[config.mk]
export PLATFORM = ihp-sg13g2
export DESIGN_NAME = arb_result_dispatch
export DESIGN_NICKNAME = d
export VERILOG_FILES = /design/src/rtl/arb_result_dispatch.sv
export SDC_FILE = /design/constraint.sdc
export NUM_CORES = 1
export LEC_CHECK = 0
export BUFFER_PORTS_ARGS = -buffer_cell sg13g2_buf_4
export CELL_PAD_IN_SITES_DETAIL_PLACEMENT = 1
export CELL_PAD_IN_SITES_GLOBAL_PLACEMENT = 1
export CORE_MARGIN = 18
export CORE_UTILIZATION = 45
export CTS_CLUSTER_DIAMETER = 120
export DETAILED_ROUTE_END_ITERATION = 10
export PLACE_DENSITY_LB_ADDON = 0.08
export SLEW_MARGIN = 40
export SYNTH_ARGS = -nofsm -noshare
export SYNTH_HDL_FRONTEND = slang
export SYNTH_SLANG_ARGS = --single-unit
[constraint.sdc]
create_clock -name clk -period 2.3 [get_ports clk]
set_input_delay 0.23 -clock clk [delete_from_list [all_inputs] [get_ports clk]]
set_output_delay 0.23 -clock clk [all_outputs]
set_load 0.02 [all_outputs]
[src/rtl/arb_result_dispatch.sv]
// arb_result_dispatch
// Read side of the arbiter -> FIFO path. Pops one tagged entry at a time,
// routes it to master 0 or 1 by its source bit, counts delivered beats per
// source to flag frame completion, and counts entries discarded as mode 00.
module arb_result_dispatch #(
  parameter int DW          = 32,
  parameter int FRAME_BEATS = 64,
  parameter int CNT_W       = 16
) (
  input  logic             clk,
  input  logic             rst,
  input  logic             fifo_empty,
  output logic             fifo_rd_en,
  input  logic [DW+10:0]   fifo_rd_data,
  output logic             mstr0_valid,
  input  logic             mstr0_ready,
  output logic [1:0]       mstr0_mode,
  output logic [7:0]       mstr0_proc_val,
  output logic [DW-1:0]    mstr0_data,
  output logic             mstr0_cmplt,
  output logic             mstr1_valid,
  input  logic             mstr1_ready,
  output logic [1:0]       mstr1_mode,
  output logic [7:0]       mstr1_proc_val,
  output logic [DW-1:0]    mstr1_data,
  output logic             mstr1_cmplt,
  output logic [CNT_W-1:0] drop_cnt
);

  // Beat counter width; a one-beat frame still needs a 1-bit counter.
  localparam int BW = (FRAME_BEATS > 1) ? $clog2(FRAME_BEATS) : 1;

  typedef enum logic [1:0] {
    ST_IDLE   = 2'd0,
    ST_RDWAIT = 2'd1,
    ST_SEND   = 2'd2
  } state_t;

  state_t           r_state;
  state_t           w_state_nxt;
  logic             r_src;
  logic [1:0]       r_valid;
  logic [1:0]       r_cmplt;
  logic [1:0]       r_mode [2];
  logic [7:0]       r_pv   [2];
  logic [DW-1:0]    r_data [2];
  logic [BW-1:0]    r_beat [2];
  logic [CNT_W-1:0] r_drop_cnt;

  logic             w_rd_req;
  logic             w_load;
  logic             w_drop;
  logic             w_hs;
  logic [1:0]       w_ready;
  logic             w_src;
  logic [1:0]       w_mode;

  assign w_ready = {mstr1_ready, mstr0_ready};
  assign w_src   = fifo_rd_data[DW+10];
  assign w_mode  = fifo_rd_data[DW+9:DW+8];

  // Next-state decode: one pop from IDLE, inspect the popped word in RDWAIT,
  // hold in SEND until the selected master takes the beat.
  always_comb begin
    w_state_nxt = r_state;
    w_rd_req    = 1'b0;
    w_load      = 1'b0;
    w_drop      = 1'b0;
    w_hs        = 1'b0;
    case (r_state)
      ST_IDLE: begin
        if (!fifo_empty) begin
          w_rd_req    = 1'b1;
          w_state_nxt = ST_RDWAIT;
        end else begin
          w_state_nxt = ST_IDLE;
        end
      end
      ST_RDWAIT: begin
        if (w_mode == 2'b00) begin
          w_drop      = 1'b1;
          w_state_nxt = ST_IDLE;
        end else begin
          w_load      = 1'b1;
          w_state_nxt = ST_SEND;
        end
      end
      ST_SEND: begin
        if (r_valid[r_src] && w_ready[r_src]) begin
          w_hs        = 1'b1;
          w_state_nxt = ST_IDLE;
        end else begin
          w_state_nxt = ST_SEND;
        end
      end
      default: begin
        w_state_nxt = ST_IDLE;
      end
    endcase
  end

  // The pop strobe is decoded from the state register and qualified by reset
  // so that a non-empty FIFO is never read while reset is held.
  assign fifo_rd_en = w_rd_req && !rst;

  // FSM state register.
  always_ff @(posedge clk) begin
    if (rst) begin
      r_state <= ST_IDLE;
    end else begin
      r_state <= w_state_nxt;
    end
  end

  // Master-side valid and field registers; the unselected port keeps its fields.
  always_ff @(posedge clk) begin
    if (rst) begin
      r_src   <= 1'b0;
      r_valid <= 2'b00;
      for (int i = 0; i < 2; i++) begin
        r_mode[i] <= 2'b00;
        r_pv[i]   <= 8'h00;
        r_data[i] <= {DW{1'b0}};
      end
    end else if (w_load) begin
      r_src          <= w_src;
      r_valid[w_src] <= 1'b1;
      r_mode[w_src]  <= w_mode;
      r_pv[w_src]    <= fifo_rd_data[DW+7:DW];
      r_data[w_src]  <= fifo_rd_data[DW-1:0];
    end else if (w_hs) begin
      r_valid[r_src] <= 1'b0;
    end else begin
      r_valid <= r_valid;
    end
  end

  // Per-source beat counters and the registered one-cycle frame-end pulse.
  always_ff @(posedge clk) begin
    if (rst) begin
      r_cmplt <= 2'b00;
      for (int i = 0; i < 2; i++) begin
        r_beat[i] <= {BW{1'b0}};
      end
    end else begin
      r_cmplt <= 2'b00;
      if (w_hs) begin
        if (r_beat[r_src] == BW'(FRAME_BEATS - 1)) begin
          r_beat[r_src]  <= {BW{1'b0}};
          r_cmplt[r_src] <= 1'b1;
        end else begin
          r_beat[r_src] <= r_beat[r_src] + BW'(1);
        end
      end
    end
  end

  // Saturating count of mode-00 entries thrown away.
  always_ff @(posedge clk) begin
    if (rst) begin
      r_drop_cnt <= {CNT_W{1'b0}};
    end else if (w_drop && (r_drop_cnt != {CNT_W{1'b1}})) begin
      r_drop_cnt <= r_drop_cnt + CNT_W'(1);
    end else begin
      r_drop_cnt <= r_drop_cnt;
    end
  end

  assign mstr0_valid    = r_valid[0];
  assign mstr0_mode     = r_mode[0];
  assign mstr0_proc_val = r_pv[0];
  assign mstr0_data     = r_data[0];
  assign mstr0_cmplt    = r_cmplt[0];
  assign mstr1_valid    = r_valid[1];
  assign mstr1_mode     = r_mode[1];
  assign mstr1_proc_val = r_pv[1];
  assign mstr1_data     = r_data[1];
  assign mstr1_cmplt    = r_cmplt[1];
  assign drop_cnt       = r_drop_cnt;

endmodule

Word level (Yosys, flattened, before mapping):

Memory sizes are Yosys's and may differ from the RTL's. A register that Yosys moved wholly into a read port is not among the register bits.
Index checks and enable logic that the tools add are counted.

* $add $sub $neg: 2
* $mul: 0
* div/mod/pow operators: 0
* magnitude comparators: 4
* equality and inequality tests: 4
* shifts and indexed selects: 0
* muxes and demuxes: 50
* bitwise operators: 6
* reduce and logical (&&, ||, !) cells: 14

Operator list (count)
* $mux W1: 38
* $mux W32: 1
* $reduce_or A32 Y1: 1
* $add A16 B1 Y16 const B: 1
* $ne A16 B16 Y1 const B: 1
* $mux W6: 2
* $mux W2: 5
* $mux W8: 1
* $reduce_or A8 Y1: 1
* $add A6 B1 Y6 const B: 1
* $eq A6 B6 Y1 const B: 1
* $pmux W2 S3: 1
* $reduce_or A6 Y1: 1
* $logic_and A1 B1 Y1: 5
* $logic_not A2 Y1: 2
* $lt A1 B2 Y1 const B: 2
* $reduce_or A3 Y1: 1
* $and A2 B2 Y2: 1
* $demux W1 S1: 2
* $eq A2 B1 Y1 const B: 1
* $eq A2 B2 Y1 const B: 1
* $ge A1 B1 Y1 const B: 2
* $not A1 Y1: 2
* $not A2 Y2: 1
* 5 further kinds: 5

* register bits: 23
* latch bits: 0
* RAM bits: 96
* ROM bits: 0
* input bits: 48
* output and inout bits: 105
* word-level logic and storage cells: 89
* memories kept: 4

Memory list
* r_data: depth 2, width 32, read ports 2, clocked after Yosys merged registers in 0, write ports 2, line 46 `logic [DW-1:0] r_data [2];`
* r_pv: depth 2, width 8, read ports 2, clocked after Yosys merged registers in 0, write ports 2, line 45 `logic [7:0] r_pv [2];`
* r_beat: depth 2, width 6, read ports 1, clocked after Yosys merged registers in 1, write ports 2, line 47 `logic [BW-1:0] r_beat [2];`
* r_mode: depth 2, width 2, read ports 2, clocked after Yosys merged registers in 0, write ports 2, line 44 `logic [1:0] r_mode [2];`

Depth between registers and ports, before layout:

Gate-level depths: netlist of the first run.

* word-level depth: 11
* gate-level depth with buffers: 8
* depth with buffers taken out: 5

Worst setup path before layout of the first run:

No wires, ideal clock.

* kind: flip-flop to flip-flop
* start point: register r_drop_cnt[1], in the netlist drop_cnt[1]
* end point: register r_drop_cnt[6], in the netlist drop_cnt[6]
* library setup time: 0.122 ns
* arrival time: 1.047 ns
* required time: 2.178 ns
* slack: 1.131 ns
* stages on the path, launching flop included: 6
* buffers on the path: 0
* clock period less this slack: 1.169 ns
* cells stage by stage: dfrbpq_1 > nand4_1 > nor3_2 > o21ai_1 > nor3_2 > mux2_1

* word-level cells in the longest chain between the ends: 2
* elaborated cells between the ends (all ways): 3
* those cells by class: add/sub (1); eq/ne (1); reduce/logical (1)

Ends and longest elaborated chain
* start, declared: line 48 `logic [CNT_W-1:0] r_drop_cnt;`
* start signal, assigned: line 161 `r_drop_cnt <= {CNT_W{1'b0}};`
* start signal, assigned: line 163 `r_drop_cnt <= r_drop_cnt + CNT_W'(1);`
* start signal, assigned: line 165 `r_drop_cnt <= r_drop_cnt;`
* parallel branches: the longest is 2 deep, another holds $add A16 B1 Y16

Parallel ways; which one is timed is not known.
A chain may end at the register's enable or synchronous reset.

==> results.py, run 1 <==
metrics = {
    "die": {
        "dieArea_um2": 32600,
        "core_um2": 20100,
        "row_count": 37,
        "n_tap_cell": 0,
        "start_util": 0.466,
        "die_x_um": 180,
        "chipHeight_um": 180,
        "boundaryPins": 153,
    },
    "clock_network": {
        "cts-htree-levels": 5,
        "cts.sinks": 120,
        "clk_path_buf_depth": 3,
        "clock-root-buffer": "buf_8",
        "cts-resized-gates": 0,
        "worstSkewPairLatency_ns": 0.36,
        "cts_tree": "done",
        "numCtsBuffers": 49,
        "clk_pin_slew_ns": 0.02,
    },
    "global_route": {
        "grt_pass1_wl_mm": 38.6,
        "first_global_vias": 5016,
        "antenna_found_initial": 0,
        "grt_usage": 0.105,
        "grt_use_metal2": 0.297,
        "overflow": 0,
        "metal4_usage": 0.00369,
        "busiest_layer": "Metal2",
        "grt_util_metal3": 0.139,
        "grt_max_degree": 17,
    },
    "sta": {
        "period_share": 0.771,
        "finalMaxSlewViolations": 0,
        "finalSetupViolCount": 0,
        "fin_skew_ns": 0.00562,
        "worst_pin_slew_ns": 0.585,
        "slew_headroom": 0.767,
        "final-hold-violation-count": 0,
        "drv_fanout": 1,
        "fin_crit_ns": 1.77,
        "setup-tns-final_ns": 0,
        "fin_ws_ns": 0.527,
        "rsz0062_at_grt": "false",
        "fmax_mhz": 564,
    },
    "setup_path": {
        "criticalPathCategory": "reg -> reg",
        "slowest_stage": "nor3_1",
        "worstPathMaxFanout": 8,
        "crit_top_cell": "buf_1",
        "startpoint_type": "flop",
        "endpoint_kind": "flop",
        "required_ns": 2.54,
        "crit_path_cell_trace": "nand2b_2, nand2b_1, nor3_1, buf_1, buf_1, a22oi_1, inv_1",
        "ff2ff_setup_slack_ns": 0.53,
        "max_stage_delay_ns": 0.48,
        "worst_ep_arrival_time_ns": 2.01,
    },
    "placed_design": {
        "placed_area_um2": 12400,
        "placed_cells": 784,
        "hpwl_mm": 18.0,
        "io_buffers": 152,
        "place_ws_ns": 0.534,
        "place.gp.congestion": 0.534,
    },
    "synthesis": {
        "synth_top_area_frac": 0.626,
        "yosysSeqAreaShare": 0.626,
        "ys.flop_type": "dfrbpq_1",
        "netlist_area_um2": 9390,
        "ys_types": 32,
        "synth_top_area_cell": "dfrbpq_1",
        "synth-seq-cells": 120,
        "synth.area.top_cells": "dfrbpq_1, a22oi_1, inv_1",
        "syn_inst": 514,
        "syn_area_per_cell_um2": 18.3,
        "synth_warnings": 1,
    },
    "cells_and_area": {
        "finalInstanceArea_um2": 14000,
        "layout-drive-gt1-share": 0.248,
        "area_growth_pct": 48.8,
        "layout_common_cells": "buf_4, dfrbpq_1, tiehi, inv_1, a22oi_1",
        "layout.cells.non_filler": 842,
        "fin_nets": 884,
        "final_util": 0.694,
        "n_antenna_cell": 0,
        "layout_commonest_cell": "buf_4",
    },
    "drt": {
        "routedWlPerCell_um": 30.5,
        "vias_per_cell": 5.68,
        "drt-initial-drc-count": 242,
        "drt-pass1-iter-count": 4,
        "drt_wl_total_mm": 25.7,
        "route.detailed.drc": 0,
        "vias": 4781,
        "ant_nets": 0,
    },
    "power": {
        "power_leakage_uw": 0.407,
        "ir_drop_mv": 5.40,
        "powerDensity_nw_per_um2": 436,
    },
    "outcome": {
        "outcome": "complete, but fails checks",
        "violations": "fanout limit",
    },
    "worst_hold_path": {
        "hold_class": "in -> reg",
    },
    "run": {
        "cap_violations": 0,
    },
}
-- area by class of cell --
| class | instances | area (µm²) |
|---|---|---|
| sequential | 120 | 5880 |
| timing repair buffer | 186 | 2470 |
| inverter | 94 | 512 |
| tie | 120 | 871 |
| clock buffer | 49 | 1500 |
| clock inverter | 8 | 43.5 |
| multi-input combinational | 265 | 2710 |
| fill | 1242 | 6160 |
-- power by group --
part | total [µW] | internal [µW] | switching, µW
Combinational | 259 | 108 | 150
Clock | 2920 | 2070 | 850
Sequential | 2910 | 2890 | 22.4
-- per-layer routing --
layer,vias to the layer above,wire length (µm)
Metal5,-,18
Metal4,10,556
Metal3,88,9560
Metal2,2297,15600
Metal1,2386,-
-- critical path: cells and delay by family, from the launching register on --
family,cells,cell delay (ns)
flops,1,0.20
compound gates,1,0.11
buf+inv,3,0.51
simple gates,3,0.82
-- cell families after synthesis --
family / count (synthesis) / share of synthesized area
AOI/OAI and AO/OA: 133 / 0.149
muxes: 3 / 0.00580
buffers and inverters: 128 / 0.0856
xor gates and xnor gates: 11 / 0.0170
and+or+nand+nor: 118 / 0.116
other: 1 / 0.000773
DFF: 120 / 0.626
-- flip-flops by register name, summed over array words and instances (netlist names), named ones only --
name      cells
r_src         1
r_pv         16
r_data       64
r_mode        4
r_state       2
r_cmplt       2
r_valid       2
r_beat       12
drop_cnt     16
-- synth_stat cells (3+ instances only) --
| cell type | number |
|---|---|
| dfrbpq_1 | 120 |
| inv_1 | 94 |
| a22oi_1 | 86 |
| nor2_1 | 26 |
| a21oi_1 | 23 |
| buf_2 | 21 |
| nand2_1 | 16 |
| o21ai_1 | 16 |
| nand3_1 | 13 |
| buf_1 | 12 |
| nor3_1 | 12 |
| nor2b_1 | 11 |
| and2_1 | 8 |
| xor2_1 | 7 |
| nand2b_1 | 6 |
| a221oi_1 | 5 |
| nand4_1 | 5 |
| and4_1 | 4 |
| nor4_1 | 4 |
| xnor2_1 | 4 |
| a21o_1 | 3 |
| mux2_1 | 3 |
| nand3b_1 | 3 |
-- worst paths after layout --
kind / from / endpoint / cells after the start
min reg2reg: drop_cnt[3]$_SDFFE_PP0P_ / drop_cnt[3]$_SDFFE_PP0P_ / 2
min: fifo_rd_data[24] / r_data[1][24]$_SDFFCE_PN0P_ / 3
max reg2reg: r_state[1]$_SDFF_PP0_ / r_data[0][16]$_SDFFCE_PN0P_ / 7
max: r_state[1]$_SDFF_PP0_ / r_data[0][16]$_SDFFCE_PN0P_ / 7
-- repair_timing --
| item | CTS | global route |
|---|---|---|
| setup endpoints to repair | 0 | 0 |
| setup buffers | 0 | 0 |
| endpoints found under the hold margin | 0 | 1 |
| hold buffers | 0 | 1 |
-- stage by stage --
stage	hold WS, ns	total power (µW)
CTS	0.00544	6090
global route	0.00997	6250
global placement	0.292	3170
floorplan	0.271	3040
finish	0.0478	6090
detailed placement	0.299	3180
Note: power is estimated with default switching activity, not from simulation.
==> run 2, diff against run 1 <==
--- a/config.mk
+++ b/config.mk
@@ -9,7 +9,7 @@
 export CELL_PAD_IN_SITES_DETAIL_PLACEMENT = 1
 export CELL_PAD_IN_SITES_GLOBAL_PLACEMENT = 1
 export CORE_MARGIN = 18
-export CORE_UTILIZATION = 45
+export CORE_UTILIZATION = 42
 export CTS_CLUSTER_DIAMETER = 120
 export DETAILED_ROUTE_END_ITERATION = 10
 export PLACE_DENSITY_LB_ADDON = 0.08
==> constraint.sdc (replaced) <==
create_clock -name clk -period 1.8 [get_ports clk]
set_input_delay 0.18 -clock clk [delete_from_list [all_inputs] [get_ports clk]]
set_output_delay 0.18 -clock clk [all_outputs]
set_load 0.02 [all_outputs]
==> results.py, run 2 (synthesis gave the netlist of run 1 again) <==
metrics = {
    "placed_design": {
        "hpwl_mm": 18.3,
        "place.gp.congestion": 0.544,
        "io_buffers": 152,
        "placed_cells": 792,
    },
    "global_route": {
        "first_global_vias": 5385,
        "grt_pass1_wl_mm": 41.6,
        "antenna_found_initial": 0,
        "grt_max_degree": 17,
        "overflow": 0,
        "grt_usage": 0.110,
    },
    "power": {
        "power_uw": 7880,
        "p_comb_frac": 0.050,
        "internal-power_uw": 6530,
        "netSwitchingFraction": 0.172,
        "powerDensity_nw_per_um2": 536,
        "p_sw_uw": 1350,
        "pwr-share-clk": 0.477,
        "power_leakage_uw": 0.490,
        "ir_drop_mv": 6.41,
        "seqPwrFrac": 0.473,
    },
    "drt": {
        "drt-pass1-iter-count": 4,
        "route.detailed.drc": 0,
        "drt-initial-drc-count": 267,
        "ant_nets": 0,
        "vias": 5021,
        "vias_per_cell": 5.64,
        "drt_wl_total_mm": 27.6,
        "routedWlPerCell_um": 31.0,
    },
    "sta": {
        "period_share": 0.898,
        "setup-tns-final_ns": 0,
        "fin_crit_ns": 1.62,
        "rsz0062_at_grt": "false",
        "whs_ns": 0.00958,
        "final-hold-violation-count": 0,
        "fmax_mhz": 619,
        "finalMaxSlewViolations": 0,
        "worst_pin_slew_ns": 0.333,
        "drv_fanout": 1,
        "slew_headroom": 0.867,
        "fin_skew_ns": 0.0135,
        "finalSetupViolCount": 0,
    },
    "setup_path": {
        "crit_path_cell_trace": "dlygate4sd3_1, buf_4, or2_2, nor2b_1, a21oi_1, buf_1, buf_1, a22oi_1, inv_1",
        "rr_worst_depth": 8,
        "crit_top_cell": "buf_1",
        "startpoint_type": "input port",
        "reg2reg_to": "r_pv[0][0]$_SDFFCE_PN0P_",
        "criticalPathCategory": "in -> reg",
        "endpoint_kind": "flop",
        "max_stage_delay_ns": 0.38,
        "worst_ep_arrival_time_ns": 1.86,
        "worstPathMaxFanout": 8,
        "ff2ff_setup_slack_ns": 0.26,
        "critPathTopFamily": "buffers and inverters",
        "crit_buf_inv": 5,
        "slowest_stage": "dlygate4sd3_1",
        "rr_startpoint": "r_state[1]$_SDFF_PP0_",
        "required_ns": 2.05,
    },
    "cells_and_area": {
        "n_antenna_cell": 0,
        "multi_input_area_um2": 2710,
        "layout-drive-gt1-share": 0.238,
        "fill_cells": 1349,
        "largest_register_ffs": 64,
        "area_growth_pct": 56.5,
        "final-seq-area_um2": 5880,
        "layout_commonest_cell": "buf_4",
        "final_util": 0.668,
        "fin_nets": 932,
        "layout_common_cells": "buf_4, dfrbpq_1, tiehi, inv_1, a22oi_1",
        "layout.cells.non_filler": 890,
        "regMostFlops": "r_data",
    },
    "clock_network": {
        "clk_path_buf_depth": 3,
        "cts_tree": "done",
        "cts.sinks": 120,
        "numCtsBuffers": 49,
        "clock-root-buffer": "buf_8",
        "clk_pin_slew_ns": 0.03,
        "worstSkewPairLatency_ns": 0.38,
        "cts-htree-levels": 5,
    },
    "worst_hold_path": {
        "hold_class": "in -> reg",
        "hp-start": "fifo_rd_data[37]",
        "whs_path_depth": 3,
        "hold-path-endpoint": "r_pv[1][5]$_SDFFCE_PN0P_",
    },
    "die": {
        "core_um2": 22000,
        "row_count": 39,
        "dieArea_um2": 34400,
        "chipHeight_um": 186,
        "start_util": 0.427,
        "boundaryPins": 153,
        "die_x_um": 186,
        "n_tap_cell": 0,
    },
    "run": {
        "cap_violations": 0,
    },
    "outcome": {
        "violations": "fanout limit",
        "outcome": "complete, but fails checks",
    },
}
-- run 2: cell count changes in the layout (fill, tap and decap cells not counted) --
cell / previous run / this run
dlygate4sd3_1: 1 / 41
buf_4: 152 / 153
buf_1: 30 / 35
buf_2: 3 / 5
-- run 2: worst register-to-register path, delay by kind of cell, from the launching register on --
family	cells	stage delay, ns
buf+inv	4	0.62
flops	1	0.20
simple gates	3	0.48
compound gates	1	0.12
-- run 2: final cells by class --
| type | instances | share of cell area |
|---|---|---|
| Tie cell | 120 | 0.0592 |
| Inverter | 94 | 0.0348 |
| Multi-Input combinational cell | 265 | 0.184 |
| Timing Repair Buffer | 234 | 0.217 |
| Clock buffer | 49 | 0.102 |
| Clock inverter | 8 | 0.00296 |
| Sequential cell | 120 | 0.400 |
-- run 2: worst max-delay path by stage --
stage | slack [ns] | from | endpoint | cells past startpoint
floorplan | 0.63 | drop_cnt[1]$_SDFFE_PP0P_ | drop_cnt[6]$_SDFFE_PP0P_ | 5
global placement | 0.42 | r_state[1]$_SDFF_PP0_ | r_pv[0][0]$_SDFFCE_PN0P_ | 8
CTS | 0.26 | fifo_rd_data[40] | r_data[0][2]$_SDFFCE_PN0P_ | 9
global route | 0.15 | r_state[1]$_SDFF_PP0_ | r_pv[0][7]$_SDFFCE_PN0P_ | 8
finish | 0.18 | fifo_rd_data[40] | r_data[0][2]$_SDFFCE_PN0P_ | 9
detailed placement | 0.38 | r_state[1]$_SDFF_PP0_ | r_pv[0][7]$_SDFFCE_PN0P_ | 8
-- run 2: power by group through the flow --
stage	registers [µW]	clock network (µW)	logic (µW)
detailed placement	3750	0	313
floorplan	3770	0	117
global placement	3750	0	305
finish	3730	3760	397
CTS	3720	3730	376
global route	3730	3920	426
-- run 2: metrics by stage --
step | instance area [µm²] | worst slack (ns)
6_report | 14700 | 0.184
5_1_grt | 14700 | 0.148
4_1_cts | 14700 | 0.257
3_5_place_dp | 12500 | 0.377
3_3_place_gp | 12500 | 0.424
2_1_floorplan | 10300 | 0.631
-- run 2: what timing repair did --
action / 4_1_cts / 5_1_grt
hold buffers: 41 / 0
setup buffers: 0 / 0
hold endpoints to repair: 64 / 0
gates resized for setup: 0 / 0
-- run 2: layer usage --
metal,global-route usage,routed length [µm],up-vias
Metal1,-,-,2483
Metal2,0.307,16300,2425
Metal3,0.146,10500,111
Metal4,0.00640,725,2
Metal5,0,20,-
==> run 3, diff against run 2 <==
--- a/config.mk
+++ b/config.mk
@@ -6,12 +6,13 @@
 export NUM_CORES = 1
 export LEC_CHECK = 0
 export BUFFER_PORTS_ARGS = -buffer_cell sg13g2_buf_4
-export CELL_PAD_IN_SITES_DETAIL_PLACEMENT = 1
-export CELL_PAD_IN_SITES_GLOBAL_PLACEMENT = 1
+export CELL_PAD_IN_SITES_DETAIL_PLACEMENT = 2
+export CELL_PAD_IN_SITES_GLOBAL_PLACEMENT = 2
 export CORE_MARGIN = 18
-export CORE_UTILIZATION = 42
+export CORE_UTILIZATION = 35
 export CTS_CLUSTER_DIAMETER = 120
 export DETAILED_ROUTE_END_ITERATION = 10
+export MAX_ROUTING_LAYER = Metal4
 export PLACE_DENSITY_LB_ADDON = 0.08
 export SLEW_MARGIN = 40
 export SYNTH_ARGS = -nofsm -noshare
==> results.py, run 3 (synthesis gave the netlist of run 1 again) <==
metrics = {
    "sta": {
        "worst_pin_slew_ns": 0.424,
        "fin_crit_ns": 1.46,
        "finalMaxSlewViolations": 0,
        "final-hold-violation-count": 0,
        "slew_headroom": 0.831,
        "setup-tns-final_ns": 0,
        "drv_fanout": 1,
        "fmax_mhz": 684,
        "finalSetupViolCount": 0,
        "fin_ws_ns": 0.338,
        "period_share": 0.812,
        "fin_skew_ns": 0.0121,
        "whs_ns": 0.0203,
        "rsz0062_at_grt": "false",
    },
    "die": {
        "core_um2": 26500,
        "chipHeight_um": 200,
        "dieArea_um2": 39900,
        "die_x_um": 200,
        "n_tap_cell": 0,
        "start_util": 0.354,
        "boundaryPins": 153,
        "row_count": 43,
    },
    "power": {
        "ir_drop_mv": 21.7,
        "netSwitchingFraction": 0.163,
        "pwr-share-clk": 0.473,
        "seqPwrFrac": 0.478,
        "powerDensity_nw_per_um2": 530,
        "p_comb_frac": 0.049,
        "p_sw_uw": 1270,
        "internal-power_uw": 6530,
        "power_leakage_uw": 0.848,
    },
    "cells_and_area": {
        "final-seq-area_um2": 5880,
        "n_antenna_cell": 0,
        "layout-drive-gt1-share": 0.241,
        "regMostFlops": "r_data",
        "area_growth_pct": 56.4,
        "multi_input_area_um2": 2710,
        "fin_nets": 930,
        "layout_common_cells": "buf_4, dfrbpq_1, tiehi, inv_1, a22oi_1",
        "layout_commonest_cell": "buf_4",
        "fill_cells": 1558,
        "largest_register_ffs": 64,
    },
    "drt": {
        "drt-initial-drc-count": 239,
        "vias": 4770,
        "drt-pass1-iter-count": 4,
        "drt_wl_total_mm": 26.3,
        "ant_nets": 0,
        "routedWlPerCell_um": 29.6,
        "vias_per_cell": 5.37,
        "route.detailed.drc": 0,
    },
    "outcome": {
        "outcome": "complete, but fails checks",
        "violations": "fanout limit",
    },
    "clock_network": {
        "worstSkewPairLatency_ns": 0.37,
        "clock-root-buffer": "buf_8",
        "cts-htree-levels": 5,
        "cts.sinks": 120,
        "cts_tree": "done",
        "cts-resized-gates": 0,
        "numCtsBuffers": 49,
        "clk_path_buf_depth": 3,
        "clk_pin_slew_ns": 0.02,
    },
    "setup_path": {
        "criticalPathCategory": "in -> reg",
        "worstPathMaxFanout": 8,
        "endpoint_kind": "flop",
        "startpoint_type": "input port",
        "worst_ep_arrival_time_ns": 1.71,
        "required_ns": 2.04,
    },
    "global_route": {
        "antenna_found_initial": 0,
        "grt_usage": 0.125,
        "grt_pass1_wl_mm": 40.4,
        "first_global_vias": 5441,
        "overflow": 0,
        "grt_max_degree": 17,
    },
    "worst_hold_path": {
        "hold_class": "in -> reg",
    },
    "run": {
        "cap_violations": 0,
    },
    "placed_design": {
        "hpwl_mm": 19.2,
        "io_buffers": 152,
        "place.gp.congestion": 0.688,
        "place_ws_ns": 0.306,
    },
}
==> run 3: cell count changes in the layout (fill, tap and decap cells not counted), sizes merged <==
cell         change
buf              -3
dlygate4sd3      +1
==> run 3: metrics by stage <==
| step | std cells | cell area, µm² | total power, µW | utilization |
|---|---|---|---|---|
| finish | 888 | 14700 | 7800 | 0.554 |
| global route | 888 | 14700 | 8030 | 0.554 |
| CTS | 888 | 14700 | 7830 | 0.554 |
| detailed placement | 789 | 12500 | 4070 | 0.470 |
| global placement | 789 | 12500 | 4060 | 0.470 |
| floorplan | 633 | 10300 | 3890 | - |
==> run 3: per-layer routing <==
metal	wire length [µm]	global-route usage
Metal4	467	0.00200
Metal3	10500	0.130
Metal5	0	-
Metal2	15300	0.240
==> run 3: final cells by class <==
class,instances,area share
Inverter,94,0.0348
Multi-Input combinational cell,265,0.184
Clock inverter,8,0.00296
Sequential cell,120,0.400
Timing Repair Buffer,232,0.217
Clock buffer,49,0.102
Tie cell,120,0.0593
==> run 3: what timing repair did <==
item / CTS / global route
setup buffers: 0 / 0
endpoints found under the setup margin: 0 / 0
hold buffers: 42 / 0
endpoints found under the hold margin: 68 / 0
==> run 3: power by group through the flow <==
stage	logic (µW)	registers, µW	clock network, µW
2_1_floorplan	117	3770	0
3_3_place_gp	306	3750	0
3_5_place_dp	315	3750	0
4_1_cts	377	3730	3730
5_1_grt	420	3730	3880
6_report	386	3730	3680
==> run 3: final timing paths <==
kind | slack (ns) | depth (start not counted) | to | startpoint
setup reg to reg | 0.35 | 7 | r_data[1][2]$_SDFFCE_PN0P_ | r_state[1]$_SDFF_PP0_
setup / recovery | 0.34 | 9 | r_pv[0][4]$_SDFFCE_PN0P_ | fifo_rd_data[41]
hold reg to reg | 0.30 | 1 | r_state[0]$_SDFF_PP0_ | r_state[1]$_SDFF_PP0_
hold / removal | 0.02 | 3 | r_mode[0][0]$_SDFFCE_PN0P_ | fifo_rd_data[40]
==> run 3: critical path, cell delays in order <==
cell,delay [ns]
dlygate4sd3_1,0.36
buf_4,0.08
or2_2,0.18
nor2b_1,0.12
a21oi_1,0.22
buf_2,0.19
buf_1,0.20
a22oi_1,0.13
inv_1,0.05
